==> src/rtl/capture_responder_pkg.sv <==
// Shared defaults and helpers for the capture responder: parameter defaults
// and the oldest-entry picker used when the write table is full.
package capture_responder_pkg;

    localparam int DEF_DATA_W = 8;
    localparam int DEF_ADDR_W = 16;
    localparam int DEF_DEPTH  = 4;
    localparam int DEF_WINDOW = 5;
    localparam int DEF_LAT    = 1;

    // Upper bounds of the flattened age vector handed to pick_oldest.
    localparam int MAX_DEPTH = 16;
    localparam int MAX_AGE_W = 8;

    // Index of the entry with the largest age; ties resolve to the lowest index.
    function automatic logic [7:0] pick_oldest(
        input logic [MAX_DEPTH*MAX_AGE_W-1:0] ages,
        input int                             depth
    );
        logic [7:0]           best;
        logic [MAX_AGE_W-1:0] best_age;
        best     = 8'd0;
        best_age = ages[MAX_AGE_W-1:0];
        for (int i = 1; i < MAX_DEPTH; i++) begin
            if (i < depth) begin
                if (ages[i*MAX_AGE_W +: MAX_AGE_W] > best_age) begin
                    best     = 8'(i);
                    best_age = ages[i*MAX_AGE_W +: MAX_AGE_W];
                end else begin
                    best = best;
                end
            end else begin
                best = best;
            end
        end
        return best;
    endfunction

endpackage

==> src/rtl/echo_delay.sv <==
// Fixed-latency echo of {valid, data}; a stage's payload only loads on a valid
// beat, so the last stage holds the most recently echoed value while idle.
module echo_delay #(
    parameter int LAT    = 1,
    parameter int DATA_W = 8
) (
    input  logic              clk,
    input  logic              rst_n,
    input  logic              in_valid,
    input  logic [DATA_W-1:0] in_data,
    output logic              out_valid,
    output logic [DATA_W-1:0] out_data
);

    logic [LAT-1:0]    vld_r;
    logic [DATA_W-1:0] dat_r [LAT];

    // Shift pipeline; async clear drops any in-flight beats.
    always_ff @(posedge clk or negedge rst_n) begin
        if (!rst_n) begin
            vld_r <= '0;
            for (int i = 0; i < LAT; i++) begin
                dat_r[i] <= '0;
            end
        end else begin
            vld_r[0] <= in_valid;
            if (in_valid) begin
                dat_r[0] <= in_data;
            end
            for (int i = 1; i < LAT; i++) begin
                vld_r[i] <= vld_r[i-1];
                if (vld_r[i-1]) begin
                    dat_r[i] <= dat_r[i-1];
                end
            end
        end
    end

    assign out_valid = vld_r[LAT-1];
    assign out_data  = dat_r[LAT-1];

endmodule

==> src/rtl/capture_responder.sv <==
// Echo pipeline plus a small aging write table answering reads one cycle later.
// Reads see the table as it stood at the start of the cycle (no write bypass).
module capture_responder
    import capture_responder_pkg::*;
#(
    parameter int DATA_W = DEF_DATA_W,
    parameter int ADDR_W = DEF_ADDR_W,
    parameter int DEPTH  = DEF_DEPTH,
    parameter int WINDOW = DEF_WINDOW,
    parameter int LAT    = DEF_LAT
) (
    input  logic              clk,
    input  logic              rst_n,
    input  logic              valid,
    input  logic [DATA_W-1:0] data,
    output logic              out_valid,
    output logic [DATA_W-1:0] out_data,
    input  logic              write_en,
    input  logic              read_en,
    input  logic [ADDR_W-1:0] addr,
    output logic              rd_valid,
    output logic              rd_hit,
    output logic [DATA_W-1:0] rd_data
);

    localparam int AGE_W = $clog2(WINDOW + 1);
    localparam int IDX_W = (DEPTH > 1) ? $clog2(DEPTH) : 1;

    // age counts cycles since the write, starting at 0 on the following cycle.
    typedef struct packed {
        logic              live;
        logic [ADDR_W-1:0] addr;
        logic [DATA_W-1:0] data;
        logic [AGE_W-1:0]  age;
    } entry_t;

    entry_t tbl_r      [DEPTH];
    entry_t tbl_next_s [DEPTH];

    logic [DEPTH-1:0]               match_s;
    logic [DEPTH-1:0]               free_s;
    logic                           any_match_s;
    logic                           any_free_s;
    logic [IDX_W-1:0]               match_idx_s;
    logic [IDX_W-1:0]               free_idx_s;
    logic [IDX_W-1:0]               victim_idx_s;
    logic [IDX_W-1:0]               wr_idx_s;
    logic [DATA_W-1:0]              hit_data_s;
    logic [MAX_DEPTH*MAX_AGE_W-1:0] ages_flat_s;

    echo_delay #(.LAT(LAT), .DATA_W(DATA_W)) u_echo (
        .clk      (clk),
        .rst_n    (rst_n),
        .in_valid (valid),
        .in_data  (data),
        .out_valid(out_valid),
        .out_data (out_data)
    );

    // Address match, free-slot search and write-slot selection.
    always_comb begin
        match_s     = '0;
        free_s      = '0;
        hit_data_s  = '0;
        match_idx_s = '0;
        free_idx_s  = '0;
        ages_flat_s = '0;
        for (int i = 0; i < DEPTH; i++) begin
            match_s[i] = tbl_r[i].live && (tbl_r[i].addr == addr);
            free_s[i]  = !tbl_r[i].live;
            ages_flat_s[i*MAX_AGE_W +: MAX_AGE_W] = MAX_AGE_W'(tbl_r[i].age);
            if (match_s[i]) begin
                hit_data_s  = hit_data_s | tbl_r[i].data;
                match_idx_s = IDX_W'(i);
            end else begin
                hit_data_s = hit_data_s;
            end
        end
        for (int i = DEPTH - 1; i >= 0; i--) begin
            if (free_s[i]) begin
                free_idx_s = IDX_W'(i);
            end else begin
                free_idx_s = free_idx_s;
            end
        end
        any_match_s  = |match_s;
        any_free_s   = |free_s;
        victim_idx_s = IDX_W'(pick_oldest(ages_flat_s, DEPTH));
        if (any_match_s) begin
            wr_idx_s = match_idx_s;
        end else if (any_free_s) begin
            wr_idx_s = free_idx_s;
        end else begin
            wr_idx_s = victim_idx_s;
        end
    end

    // Per-entry next state: write, age or expire.
    always_comb begin
        for (int i = 0; i < DEPTH; i++) begin
            tbl_next_s[i] = tbl_r[i];
            if (write_en && (wr_idx_s == IDX_W'(i))) begin
                tbl_next_s[i].live = 1'b1;
                tbl_next_s[i].addr = addr;
                tbl_next_s[i].data = data;
                tbl_next_s[i].age  = '0;
            end else if (tbl_r[i].live) begin
                if (tbl_r[i].age == AGE_W'(WINDOW - 1)) begin
                    tbl_next_s[i] = '0;
                end else begin
                    tbl_next_s[i].age = tbl_r[i].age + AGE_W'(1);
                end
            end else begin
                tbl_next_s[i] = tbl_r[i];
            end
        end
    end

    // Table state register.
    always_ff @(posedge clk or negedge rst_n) begin
        if (!rst_n) begin
            for (int i = 0; i < DEPTH; i++) begin
                tbl_r[i] <= '0;
            end
        end else begin
            tbl_r <= tbl_next_s;
        end
    end

    // Registered read response, zeroed when no read was issued.
    always_ff @(posedge clk or negedge rst_n) begin
        if (!rst_n) begin
            rd_valid <= 1'b0;
            rd_hit   <= 1'b0;
            rd_data  <= '0;
        end else begin
            rd_valid <= read_en;
            rd_hit   <= read_en && any_match_s;
            rd_data  <= (read_en && any_match_s) ? hit_data_s : '0;
        end
    end

endmodule

==> config.mk <==
export PLATFORM = ihp-sg13g2
export DESIGN_NAME = capture_responder
export DESIGN_NICKNAME = d
export VERILOG_FILES = /design/src/rtl/capture_responder_pkg.sv /design/src/rtl/echo_delay.sv /design/src/rtl/capture_responder.sv
export SDC_FILE = /design/constraint.sdc
export NUM_CORES = 1
export LEC_CHECK = 0
export BUFFER_PORTS_ARGS = -buffer_cell sg13g2_buf_2
export CAP_MARGIN = 20
export CORE_MARGIN = 22
export CORE_UTILIZATION = 60
export DETAILED_ROUTE_END_ITERATION = 10
export PLACE_DENSITY = 0.82
export SLEW_MARGIN = 10
export SYNTH_ARGS = -nofsm -noshare
export SYNTH_HDL_FRONTEND = slang
export SYNTH_SLANG_ARGS = --single-unit
==> constraint.sdc <==
create_clock -name clk -period 3.65 [get_ports clk]
set_input_delay 0.5475 -clock clk [delete_from_list [all_inputs] [get_ports clk]]
set_output_delay 0.5475 -clock clk [all_outputs]
set_load 0.05 [all_outputs]
Word level (Yosys, flattened, before mapping)
Cells that the tools add are included.
{"block": "totals", "out_inout_bits": 19, "register_bits": 131, "word_cells": 105, "inputBits": 29}
{"block": "classes", "order_cmp": 3, "n_bitwise": 3, "n_addsub": 4, "eq_ne": 11, "n_mux": 35, "n_reduce_logical": 28}
{"cell": "28-bit two-way mux", "count": 8}
{"cell": "25-bit two-way mux", "count": 4}
{"cell": "16-bit equality test", "count": 4}
{"cell": "8-bit two-way mux", "count": 6}
{"cell": "8-bit bitwise OR", "count": 3}
{"cell": "2-bit two-way mux", "count": 10}
{"cell": "3-bit by 8-bit > comparator with 1-bit output", "count": 2}
{"cell": "2-bit nonzero test", "count": 8}
{"cell": "3-bit two-way mux", "count": 5}
{"cell": "3-bit by 1-bit adder with 3-bit output (second input constant)", "count": 4}
{"cell": "3-bit equality test (second input constant)", "count": 4}
{"cell": "1-bit logical AND", "count": 9}
{"cell": "2-bit AND reduction", "count": 4}
{"cell": "4-bit OR reduction", "count": 2}
{"cell": "2-bit equality test (second input constant)", "count": 2}
{"cell": "1-bit zero test", "count": 4}
{"cell": "3-bit > comparator", "count": 1}
{"cell": "2-bit by 1-bit equality test with 1-bit output (second input constant)", "count": 1}
{"cell": "2-bit zero test", "count": 1}
{"cell": "1-bit two-way mux", "count": 2}

Longest topological paths before layout
Gate-level depths: netlist of the first run.
{"block": "depth", "word_depth": 12, "depth_mapped": 12, "mapped_depth_nobuf": 8}

Cells and area by module
A second synthesis of the first run with hierarchy kept.
{"block": "unflattened", "cells_unflattened": 694, "area_unflattened_um2": 13162.6}
{"module": "capture_responder", "seq_area_each_um2": 5976.6, "cells_each": 676, "instances": 1, "area_per_inst_um2": 12531.2}
{"module": "echo_delay", "seq_area_each_um2": 440.9, "cells_each": 18, "instances": 1, "area_per_inst_um2": 631.4}

Worst setup path before layout of the first run
Ideal clock, no wire load.
{"block": "synth_path", "path_type": "input to register", "start": "in addr[3]", "end": "reg tbl_r[43] (netlist name)", "stages": 12, "setup_time_ns": 0.122, "t_required_ns": 3.528, "setup_slack_ns": 1.587, "arrival_ns": 1.941, "n_path_buf": 4, "cell_sequence": "buf_8 xnor2_1 nand4_1 nor4_2 and2_1 buf_8 or4_2 o21ai_1 a221oi_1 buf_8 buf_16 mux2_1"}
{"block": "synth_via", "elab_chain_len": 10, "word_cells_on_any_way": 19, "cone_classes": "eq/ne (5); mux (5); reduce/logical (9)"}
{"element": "start: declaration", "line": "capture_responder.sv:20", "rtl": "input logic [ADDR_W-1:0] addr,"}
{"element": "16-bit equality test", "line": "capture_responder.sv:69", "rtl": "match_s[i] = tbl_r[i].live && (tbl_r[i].addr == addr);"}
{"element": "1-bit logical AND", "line": "capture_responder.sv:69"}
{"element": "1-bit two-way mux", "line": "capture_responder.sv:72", "rtl": "if (match_s[i]) begin"}
{"element": "2-bit two-way mux (2 in series)", "line": "capture_responder.sv:72"}
{"element": "2-bit two-way mux *", "line": "capture_responder.sv:89", "rtl": "if (any_match_s) begin"}
{"element": "2-bit equality test *", "line": "capture_responder.sv:102", "rtl": "if (write_en && (wr_idx_s == IDX_W'(i))) begin"}
{"element": "1-bit logical AND *", "line": "capture_responder.sv:102"}
{"element": "2-bit nonzero test (no source line)"}
{"element": "2-bit AND reduction (no source line)"}
{"element": "end signal: assignment", "line": "capture_responder.sv:126", "rtl": "tbl_r <= tbl_next_s;"}
{"element": "end: declaration", "line": "capture_responder.sv:37", "rtl": "entry_t tbl_r [DEPTH];"}
Mark *: on every way between the ends. The rest lies on a longest branch, timed or not.
A chain may end at the register's enable or synchronous reset.

Worst setup path in the final report of the first run
{"block": "layout_path", "start": "reg tbl_r, in the netlist ages_flat_s[10]", "end": "reg tbl_r[26] (netlist name)"}
{"block": "layout_via", "elab_chain_len": 12, "word_cells_on_any_way": 16, "cone_classes": "order compare (3); eq/ne (1); mux (8); reduce/logical (4)"}
{"element": "3-bit > comparator", "line": "capture_responder_pkg.sv:26", "rtl": "if (ages[i*MAX_AGE_W +: MAX_AGE_W] > best_age) begin"}
{"element": "3-bit two-way mux", "line": "capture_responder_pkg.sv:26"}
{"element": "3-bit by 8-bit > comparator with 1-bit output", "line": "capture_responder_pkg.sv:26"}
{"element": "8-bit two-way mux", "line": "capture_responder_pkg.sv:26"}
{"element": "3-bit by 8-bit > comparator with 1-bit output", "line": "capture_responder_pkg.sv:26"}
{"element": "2-bit two-way mux *", "line": "capture_responder_pkg.sv:26"}
{"element": "2-bit two-way mux *", "line": "capture_responder.sv:91", "rtl": "end else if (any_free_s) begin"}
{"element": "2-bit two-way mux *", "line": "capture_responder.sv:89"}
{"element": "2-bit equality test *", "line": "capture_responder.sv:102"}
{"element": "1-bit logical AND *", "line": "capture_responder.sv:102"}
{"element": "2-bit nonzero test (no source line)"}
{"element": "2-bit AND reduction (no source line)"}
Marked as above.

==> metrics.md, run 1 <==
| Metric | Value |
|---|---|
| Placed Instances | 753 |
| Placement Rows | 39 |
| Total global routing overflow | 0 |
| Share of cells above drive strength 1 | 0.150 |
| Final hold vios | 0 |
| WL per Instance | 32.1 um |
| Ys flop type | dfrbpq_1 |
| Post-cts sizing count | 0 |
| Worst Skew | 0.0149 ns |
| Total power | 6.90 mW |
| # IOs | 48 |
| Final setup violation count | 0 |
| Max Cap Viol | 0 |
| CTS tree | built |
| Critical-path cell list | buf_1 > buf_1 > nand2b_2 > a221oi_1 > or4_1 > a22oi_1 > a221oi_1 > or2_2 > a221oi_1 > buf_1 > mux2_1 |
| Area growth syn-to-layout | 8.57% |
| Routing usage on Metal3 | 0.133 |
| Final nets | 833 |
| Number of port buffers | 47 |
| Top-count cell post-synth | dfrbpq_1 |
| Core area | 22300 um^2 |
| Fin crit share | 0.734 |
| Worst skew pair latency | 0.37 ns |
| Top post-synthesis cells by area | dfrbpq_1 (47%), mux2_1 (13%), buf_8 (5.7%), and2_1 (5.3%), xnor2_1 (4.9%) |
| Power Density | 463 nW/um^2 |
| Grt Metal4 use | 0.00892 |
| Status | finished with violations |
| Fin cells | 805 |
| Synth Instances | 700 |
| Tap cell count | 0 |
| Final instance area | 14900 um^2 |
| Die W | 195 um |
| GR peak layer | Metal2 |
| Vias | 5638 |
| Clock buffer depth | 3 |
| Number of distinct library cells after synthesis | 41 |
| Yosys top cell by area | dfrbpq_1 |
| CTS sink count | 131 |
| GRT Total Usage | 0.0914 |
| Commonest cells in the netlist | dfrbpq_1 (131), mux2_1 (96), and2_1 (81) |
| Top fanout value on the critical path | 8 |
| F_max | 0.374 GHz |
| Largest net degree at the start of global routing | 17 |
| Drt first pass iters | 5 |
| #FFs+latches synth | 131 |
| Sequential Area | 6420 um^2 |
| Slowest stage delay, CP | 0.54 ns |
| Root buf cell | buf_8 |
| Total CTS buffers | 49 |
| Largest delay contributor family on the critical path | compound AO/OA/AOI/OAI gates |
| Die H | 195 um |
| # fillers | 978 |
| Max stage delay cell, worst path | a221oi_1 |
| First-pass GRT wire length | 40800 um |
| Final setup TNS | 0 ns |
| Yosys top cell area share | 0.467 |
| Vias in the first global route | 5757 |
| Buf/Inv on CP | 3 |
| Worst Path Arrival | 2.93 ns |
| Initial antenna violation count | 0 |
| Setup CP Type | reg -> reg |
| Failing checks | fanout limit |
| Multi-input logic area | 5970 um^2 |
| First DRT Iteration DRCs | 423 |
| Max-fanout violation count | 1 |
| Static leakage | 586 nW |
| Metal2 GRT Util | 0.237 |
| Utilization after layout | 0.669 |
| Post-route minimum period | 2.68 ns |
| Hold buffer count at CTS | 0 |
| HP Class | in -> reg |
| Post-DP HPWL | 18300 um |
| DP Area | 13400 um^2 |
| Syn_nets | 729 |
| WP data required | 3.90 ns |
| Post-Syn Area | 13700 um^2 |
| Antenna viol nets, final | 0 |
| Worst VDD drop | 0.00522 V |
| GPL Wtd Cong | 0.533 |
| Htree depth | 5 |
| Antenna cells | 0 |
| Post-route DRC | 0 |
| Routed WL | 25800 um |
| Post-CTS Setup Repair Bufs | 0 |
| Die area | 38200 um^2 |
| Element type at the critical path end | register |
| Worst slew margin | 0.731 |
| Register area share after synthesis | 0.467 |
| Clk slew on worst S/H paths | 0.02 ns |
| Initial Utilization | 0.617 |
| RSZ-0062 raised after global routing | false |
| Syn avg cell area | 19.6 um^2 |
| Ys Warns | 1 |
| CP Launch Type | register |
| Via/cell ratio | 7.00 |
| Tightest Pin Transition | 0.675 ns |
| Pins over their slew limit | 0 |
[registers in the layout, summed over array words and instances (netlist names)]
name	cells
tbl_r	100
ages_flat_s	12
rd_data	8
u_echo.out_data	8
rd_hit	1
rd_valid	1
u_echo.out_valid	1
[area by class of cell]
| type | instances | area share |
|---|---|---|
| repair buffers | 117 | 0.0626 |
| multi-input cells | 491 | 0.400 |
| flip-flops and latches | 131 | 0.430 |
| inverters | 14 | 0.00547 |
| clock inverters | 3 | 0.00109 |
| clock buffers | 49 | 0.101 |
[worst paths after layout]
path,cells after the start,from,slack (ns),endpoint
worst min register to register,1,u_echo.out_data[1]$_DFFE_PN0P_,0.32,u_echo.out_data[1]$_DFFE_PN0P_
worst max-delay path,11,ages_flat_s[10]$_DFFE_PN0P_,0.97,tbl_r[26]$_DFFE_PN0P_
worst max register to register,11,ages_flat_s[10]$_DFFE_PN0P_,0.97,tbl_r[26]$_DFFE_PN0P_
min in group asynchronous,1,rst_n,0.42,tbl_r[26]$_DFFE_PN0P_
worst min-delay path,1,read_en,0.29,rd_valid$_DFF_PN0_
max in group asynchronous,5,rst_n,2.21,tbl_r[47]$_DFFE_PN0P_
[cell families (layout without fill, tap and decap cells)]
group                     Yosys count  count (layout)  share of synthesized area
buffers and inverters              78             183                     0.0989
AOI/OAI and AO/OA                  82              82                     0.0612
and+or+nand+nor                   236             236                      0.162
xor gates and xnor gates           69              69                     0.0729
muxes                             104             104                      0.138
DFF                               131             131                      0.467
[layout by cell type, fill, tap and decap left out]
| cell type | n |
|---|---|
| mux2_1 | 96 |
| a22oi_1 | 23 |
| nor2_2 | 1 |
| and4_1 | 2 |
| nand2_1 | 22 |
| a21o_1 | 5 |
| and3_2 | 1 |
| or2_1 | 5 |
| nand2b_1 | 14 |
| buf_2 | 47 |
| or2_2 | 3 |
| nor3_1 | 9 |
| inv_2 | 3 |
| buf_8 | 33 |
| inv_1 | 14 |
| a21oi_1 | 24 |
| nand4_1 | 15 |
| nor2_1 | 23 |
| nor2b_1 | 29 |
| a21oi_2 | 1 |
| and2_1 | 81 |
| or4_1 | 1 |
| o21ai_1 | 23 |
| mux2_2 | 8 |
| xnor2_1 | 46 |
| nor2b_2 | 1 |
| or4_2 | 1 |
| and4_2 | 2 |
| xor2_1 | 23 |
| dfrbpq_1 | 131 |
| buf_16 | 16 |
| nor4_2 | 3 |
| and3_1 | 3 |
| buf_1 | 70 |
| nand3_1 | 5 |
| a221oi_1 | 6 |
| nor4_1 | 12 |
| nand3b_1 | 2 |
| nand2b_2 | 1 |
[power by group]
part / internal [mW] / switching [mW]
Clock: 1.30 / 0.547
Sequential: 2.79 / 0.269
Combinational: 1.07 / 0.924
[through the flow]
step | worst slack [ns] | hold WS [ns]
final | 0.973 | 0.289
after global routing | 0.801 | 0.251
after CTS | 0.934 | 0.268
after detailed placement | 0.745 | 0.309
after global placement | 0.859 | 0.308
after floorplan | 1.59 | 0.305
[per-layer routing]
layer,wire (um),part of all wire
Metal2,13400,0.52
Metal3,10700,0.41
Metal4,1670,0.065
Metal5,65,0.0025
Note: power is estimated with default switching activity, not from simulation.
==> inputs of run 2 (changes only) <==
ABC_AREA = 1   (was default)
CORE_UTILIZATION = 54   (was 60)
PLACE_DENSITY = 0.79   (was 0.82)
clock period = 2.3 ns   (was 3.65 ns; I/O delays follow)
==> metrics.md, run 2 <==
| Metric | Value |
|---|---|
| WP data required | 2.54 ns |
| Pins over their slew limit | 0 |
| Metal3 WL | 10400 um |
| Failing checks | fanout limit |
| Clk slew on worst S/H paths | 0.02 ns |
| Share of cells above drive strength 1 | 0.175 |
| Top reg by flops | tbl_r |
| #FFs+latches synth | 131 |
| Post-route minimum period | 2.14 ns |
| Htree depth | 5 |
| Drt first pass iters | 4 |
| Critical-path cell list | inv_8 > nor2_2 > nand3_1 > nand3_1 > nand2_1 > a21oi_2 > nand2_2 > nand2_2 > nand2_1 > nand3_1 > nand2_1 > nand3_1 > nand3_1 > nand2_2 > nand2_1 > nor2_2 > nand3_1 > nand2_2 > buf_1 > o21ai_1 |
| Synth Instances | 784 |
| Total CTS buffers | 49 |
| Worst skew pair latency | 0.37 ns |
| Reg2reg setup slack | 0.16 ns |
| Metal2 wire length | 12900 um |
| Post-DP HPWL | 17900 um |
| Placed Instances | 857 |
| Clock buffer depth | 3 |
| Max stage delay cell, worst path | dfrbpq_2 |
| Yosys top cell by area | dfrbpq_1 |
| Element type at the critical path end | register |
| Area growth syn-to-layout | 15.3% |
| Register area share after synthesis | 0.524 |
| Fin worst setup slack | 0.162 ns |
| GRT Total Usage | 0.0858 |
| Antenna viol nets, final | 0 |
| Hold buffer count at CTS | 0 |
| Tap cell count | 0 |
| Yosys top cell area share | 0.524 |
| Die H | 195 um |
| # IOs | 48 |
| Setup CP Type | reg -> reg |
| CTS tree | built |
| Total global routing overflow | 0 |
| CP Launch Type | register |
| Static leakage | 603 nW |
| Antenna cells | 0 |
| Status | finished with violations |
| Vias in the first global route | 5710 |
| Root buf cell | buf_8 |
| Top post-synthesis cells by area | dfrbpq_1 (52%), nand2_1 (9.6%), o21ai_1 (8.4%), inv_1 (5.2%), a22oi_1 (3.1%) |
| Metal4 Wirelength | 1160 um |
| Ys Warns | 1 |
| Via/cell ratio | 6.38 |
| Sequential Area | 6420 um^2 |
| First DRT Iteration DRCs | 351 |
| Max-fanout violation count | 1 |
| Most frequent cells in the layout | nand2_1 (162), dfrbpq_1 (127), inv_1 (120) |
| WL per Instance | 26.7 um |
| Final nets | 944 |
| Top-count cell post-synth | nand2_1 |
| Placement Rows | 39 |
| Worst slew margin | 0.851 |
| Hold WS | 0.0734 ns |
| Syn avg cell area | 15.6 um^2 |
| CTS sink count | 131 |
| Number of distinct library cells after synthesis | 34 |
| Initial Utilization | 0.553 |
| F_max | 0.468 GHz |
| First-pass GRT wire length | 38200 um |
| Max Cap Viol | 0 |
| GPL Wtd Cong | 0.495 |
| Tightest Pin Transition | 0.373 ns |
| Initial antenna violation count | 0 |
| CP dominant cell by count | nand3_1 |
| Flip-flop count of the largest register after layout | 100 |
| Top fanout value on the critical path | 8 |
| Core area | 22100 um^2 |
| Worst Skew | 0.00719 ns |
| Fin cells | 916 |
| Post-Syn Area | 12300 um^2 |
| Buf/Inv on CP | 2 |
| Power Density | 707 nW/um^2 |
| HP Class | in -> reg |
| Utilization after layout | 0.638 |
| Ys flop type | dfrbpq_1 |
| Worst VDD drop | 0.0135 V |
| Final hold vios | 0 |
| Slowest stage delay, CP | 0.23 ns |
| Largest delay contributor family on the critical path | simple AND/OR/NAND/NOR gates |
| Post-route DRC | 0 |
| Fin crit share | 0.929 |
| Vias | 5844 |
| Final setup violation count | 0 |
| Die area | 37900 um^2 |
| # fillers | 1101 |
| Routed WL | 24500 um |
| Multi-input logic area | 4400 um^2 |
| Number of port buffers | 47 |
| Syn_nets | 813 |
| Commonest non-fill, non-tap cell in the layout | nand2_1 |
| Worst slack at placement | 0.0869 ns |
| Commonest cells in the netlist | nand2_1 (162), dfrbpq_1 (131), inv_1 (117) |
| Worst Path Arrival | 2.38 ns |
| Die W | 195 um |
| Largest net degree at the start of global routing | 17 |
-- run 2: cell count changes in the layout (fill, tap and decap cells not counted), sizes merged, moves of 18 or more --
cell / delta
nand3: +33
mux2: -96
inv: +113
xnor2: -39
and2: -80
nand2: +161
xor2: -18
nor2b: -26
o21ai: +91
-- run 2: final cells by class --
class	instances	share of cell area
clock buffers	49	0.106
repair buffers	121	0.0728
flip-flops and latches	131	0.455
multi-input cells	485	0.312
clock inverters	3	0.00116
inverters	127	0.0535
-- run 2: logic make-up after synthesis --
family                 count (synthesis)  share of synthesized area
AND/OR/NAND/NOR                      298                      0.202
buffers and inverters                168                      0.117
AO/OA/AOI/OAI                        167                      0.131
flip-flops                           131                      0.524
XOR/XNOR                              12                     0.0142
multiplexers                           8                     0.0118
-- run 2: worst reg2reg max path: stages, from the launching register on --
cell and delay (ns):
dfrbpq_2 0.23, inv_8 0.04, nor2_2 0.04, nand3_1 0.13
nand3_1 0.10, nand2_1 0.09, a21oi_2 0.08, nand2_2 0.07
nand2_2 0.06, nand2_1 0.07, nand3_1 0.04, nand2_1 0.06
nand3_1 0.06, nand3_1 0.15, nand2_2 0.07, nand2_1 0.07
nor2_2 0.08, nand3_1 0.13, nand2_2 0.13, buf_1 0.22
o21ai_1 0.10
-- run 2: stage by stage --
stage | power [mW] | cell area, um^2 | setup TNS, ns
after CTS | 9.90 | 14000 | 0
after detailed placement | 6.96 | 12500 | 0
after global routing | 10.5 | 14100 | -0.0522
final | 10.0 | 14100 | 0
after global placement | 6.87 | 12500 | 0
after floorplan | 6.63 | 12300 | 0
-- run 2: path summary, 6_finish.rpt --
kind                                             from                              to  cells after the start
max                        ages_flat_s[8]$_DFFE_PN0P_           tbl_r[89]$_DFFE_PN0P_                     20
min                                           read_en              rd_valid$_DFF_PN0_                      1
max reg2reg                ages_flat_s[8]$_DFFE_PN0P_           tbl_r[89]$_DFFE_PN0P_                     20
min reg2reg                      tbl_r[7]$_DFFE_PN0P_            tbl_r[7]$_DFFE_PN0P_                      2
max in group asynchronous                       rst_n           tbl_r[79]$_DFFE_PN0P_                      4
min in group asynchronous                       rst_n  u_echo.out_data[1]$_DFFE_PN0P_                      1
-- run 2: repair_timing --
item,CTS,global route
resized for setup,0,13
setup buffers,0,7
setup endpoints to repair,0,83
-- run 2: report_power, final --
part	internal, mW	switching (mW)
Combinational	0.887	1.54
Sequential	4.32	0.338
Clock	2.06	0.850
Total	7.27	2.73
-- run 2: routing by layer --
layer,vias up,track usage,part of all wire
Metal3,222,0.135,0.43
Metal4,0,0,0.047
Metal1,2922,-,-
Metal5,-,0,0
Metal2,2700,0.218,0.53
==> inputs of run 3 (changes only) <==
GPL_ROUTABILITY_DRIVEN = 0   (was default)
PLACE_DENSITY = 0.77   (was 0.79)
RECOVER_POWER = 50   (was default)
==> metrics.md, run 3 (synthesis gave the netlist of run 2 again) <==
| Metric | Value |
|---|---|
| Core area | 22100 um^2 |
| Post-route DRC | 0 |
| Initial antenna violation count | 0 |
| Die W | 195 um |
| Initial Utilization | 0.553 |
| Failing checks | fanout limit |
| Fin crit share | 0.903 |
| CTS sink count | 131 |
| Worst skew pair latency | 0.37 ns |
| Antenna viol nets, final | 0 |
| DP Area | 12600 um^2 |
| Die H | 195 um |
| F_max | 0.482 GHz |
| HP Class | in -> reg |
| Element type at the critical path end | register |
| Clk slew on worst S/H paths | 0.02 ns |
| Via/cell ratio | 6.39 |
| Hold buffer count at CTS | 0 |
| Root buf cell | buf_8 |
| Max-fanout violation count | 1 |
| Worst Path Arrival | 2.30 ns |
| Tightest Pin Transition | 0.331 ns |
| Antenna cells | 0 |
| Largest net degree at the start of global routing | 17 |
| Routed WL | 25400 um |
| CP startpoint | ages_flat_s[1]$_DFFE_PN0P_ |
| Final hold vios | 0 |
| Placement Rows | 39 |
| Status | finished with violations |
| Worst VDD drop | 0.00783 V |
| Vias | 5865 |
| Share of cells above drive strength 1 | 0.171 |
| Total power | 10.1 mW |
| Final nets | 946 |
| WL per Instance | 27.6 um |
| Top fanout value on the critical path | 6 |
| Vias in the first global route | 5872 |
| Final setup violation count | 0 |
| Max Cap Viol | 0 |
| Commonest non-fill, non-tap cell in the layout | nand2_1 |
| GRT Total Usage | 0.0893 |
| Htree depth | 5 |
| Most frequent cells in the layout | nand2_1 (162), dfrbpq_1 (127), inv_1 (120) |
| Drt first pass iters | 4 |
| Post-DP HPWL | 18300 um |
| Critical R2R Launch | ages_flat_s[1]$_DFFE_PN0P_ |
| Static leakage | 601 nW |
| Worst slew margin | 0.868 |
| Pins over their slew limit | 0 |
| Total CTS buffers | 49 |
| Power Density | 711 nW/um^2 |
| Final instance area | 14200 um^2 |
| Worst Skew | 0.0138 ns |
| Hold Startpoint | read_en |
| Tap cell count | 0 |
| Number of port buffers | 47 |
| Total global routing overflow | 0 |
| Top reg by flops | tbl_r |
| CP Launch Type | register |
| Setup CP Type | reg -> reg |
| # IOs | 48 |
| CTS tree | built |
| Area growth syn-to-layout | 15.8% |
| Die area | 37900 um^2 |
| Flip-flop count of the largest register after layout | 100 |
| Clock buffer depth | 3 |
| First-pass GRT wire length | 39700 um |
| WP data required | 2.52 ns |
| Post-route minimum period | 2.08 ns |
| First DRT Iteration DRCs | 371 |
-- run 3: cell count changes in the layout (fill, tap and decap cells not counted) --
cell / delta
buf_1: +5
buf_4: -2
buf_2: -5
buf_8: +4
-- run 3: layout make-up --
class,instances,area (um^2)
Clock buffer,49,1500
Multi-Input combinational cell,485,4400
Timing Repair Buffer,123,1090
Inverter,127,757
Fill cell,1077,7960
Clock inverter,3,16.3
Sequential cell,131,6420
-- run 3: worst paths after layout --
kind	depth (start not counted)	slack, ns	endpoint
worst min-delay path	1	0.07	rd_valid$_DFF_PN0_
worst max-delay path	24	0.22	tbl_r[101]$_DFFE_PN0P_
max in group asynchronous	4	1.22	ages_flat_s[2]$_DFFE_PN0P_
worst min register to register	2	0.30	tbl_r[87]$_DFFE_PN0P_
min in group asynchronous	1	0.23	u_echo.out_data[1]$_DFFE_PN0P_
worst max register to register	24	0.22	tbl_r[101]$_DFFE_PN0P_
-- run 3: through the flow --
| stage | setup WS, ns | setup TNS, ns | hold slack (ns) | util | cells |
|---|---|---|---|---|---|
| after global routing | -0.0384 | -0.224 | 0.0364 | 0.641 | 918 |
| final | 0.224 | 0 | 0.0693 | 0.641 | 918 |
| after CTS | 0.107 | 0 | 0.0553 | 0.637 | 908 |
| after global placement | 0.120 | 0 | 0.287 | 0.568 | 856 |
| after floorplan | 0.430 | 0 | 0.277 | - | 784 |
| after detailed placement | 0.0830 | 0 | 0.291 | 0.568 | 856 |
-- run 3: critical path, cell delays in order, from the launching register on --
cell	delay, ns
dfrbpq_2	0.20
inv_1	0.05
nand2_1	0.04
nand2_1	0.07
nand2_2	0.05
nand2_2	0.07
nand2_2	0.04
nand2_2	0.05
nor2b_1	0.07
nand2_2	0.05
nand2_2	0.05
nand3_1	0.09
nand2_1	0.06
nand2_1	0.05
nand3_1	0.07
nand3_1	0.12
nand2_2	0.06
nand2_1	0.07
nor2_2	0.07
nand3_1	0.12
buf_1	0.15
inv_8	0.05
buf_1	0.14
nand2_1	0.07
o21ai_1	0.06
-- run 3: power breakdown --
part | switching [mW] | internal, mW | total (mW)
sequential | 0.358 | 4.32 | 4.68
combinational | 1.56 | 0.937 | 2.50
clock | 0.853 | 2.06 | 2.92
-- run 3: layer usage --
layer	share of wire	wire [um]	vias up	GRT usage
Metal3	0.43	10900	214	0.138
Metal5	0.00012	3	-	0
Metal2	0.52	13200	2714	0.227
Metal4	0.050	1260	2	0.00244
Metal1	-	-	2935	-
-- run 3: what timing repair did --
action / 4_1_cts / 5_1_grt
setup endpoints to repair: 0 / 71
resized for setup: 0 / 7
setup buffers: 0 / 10
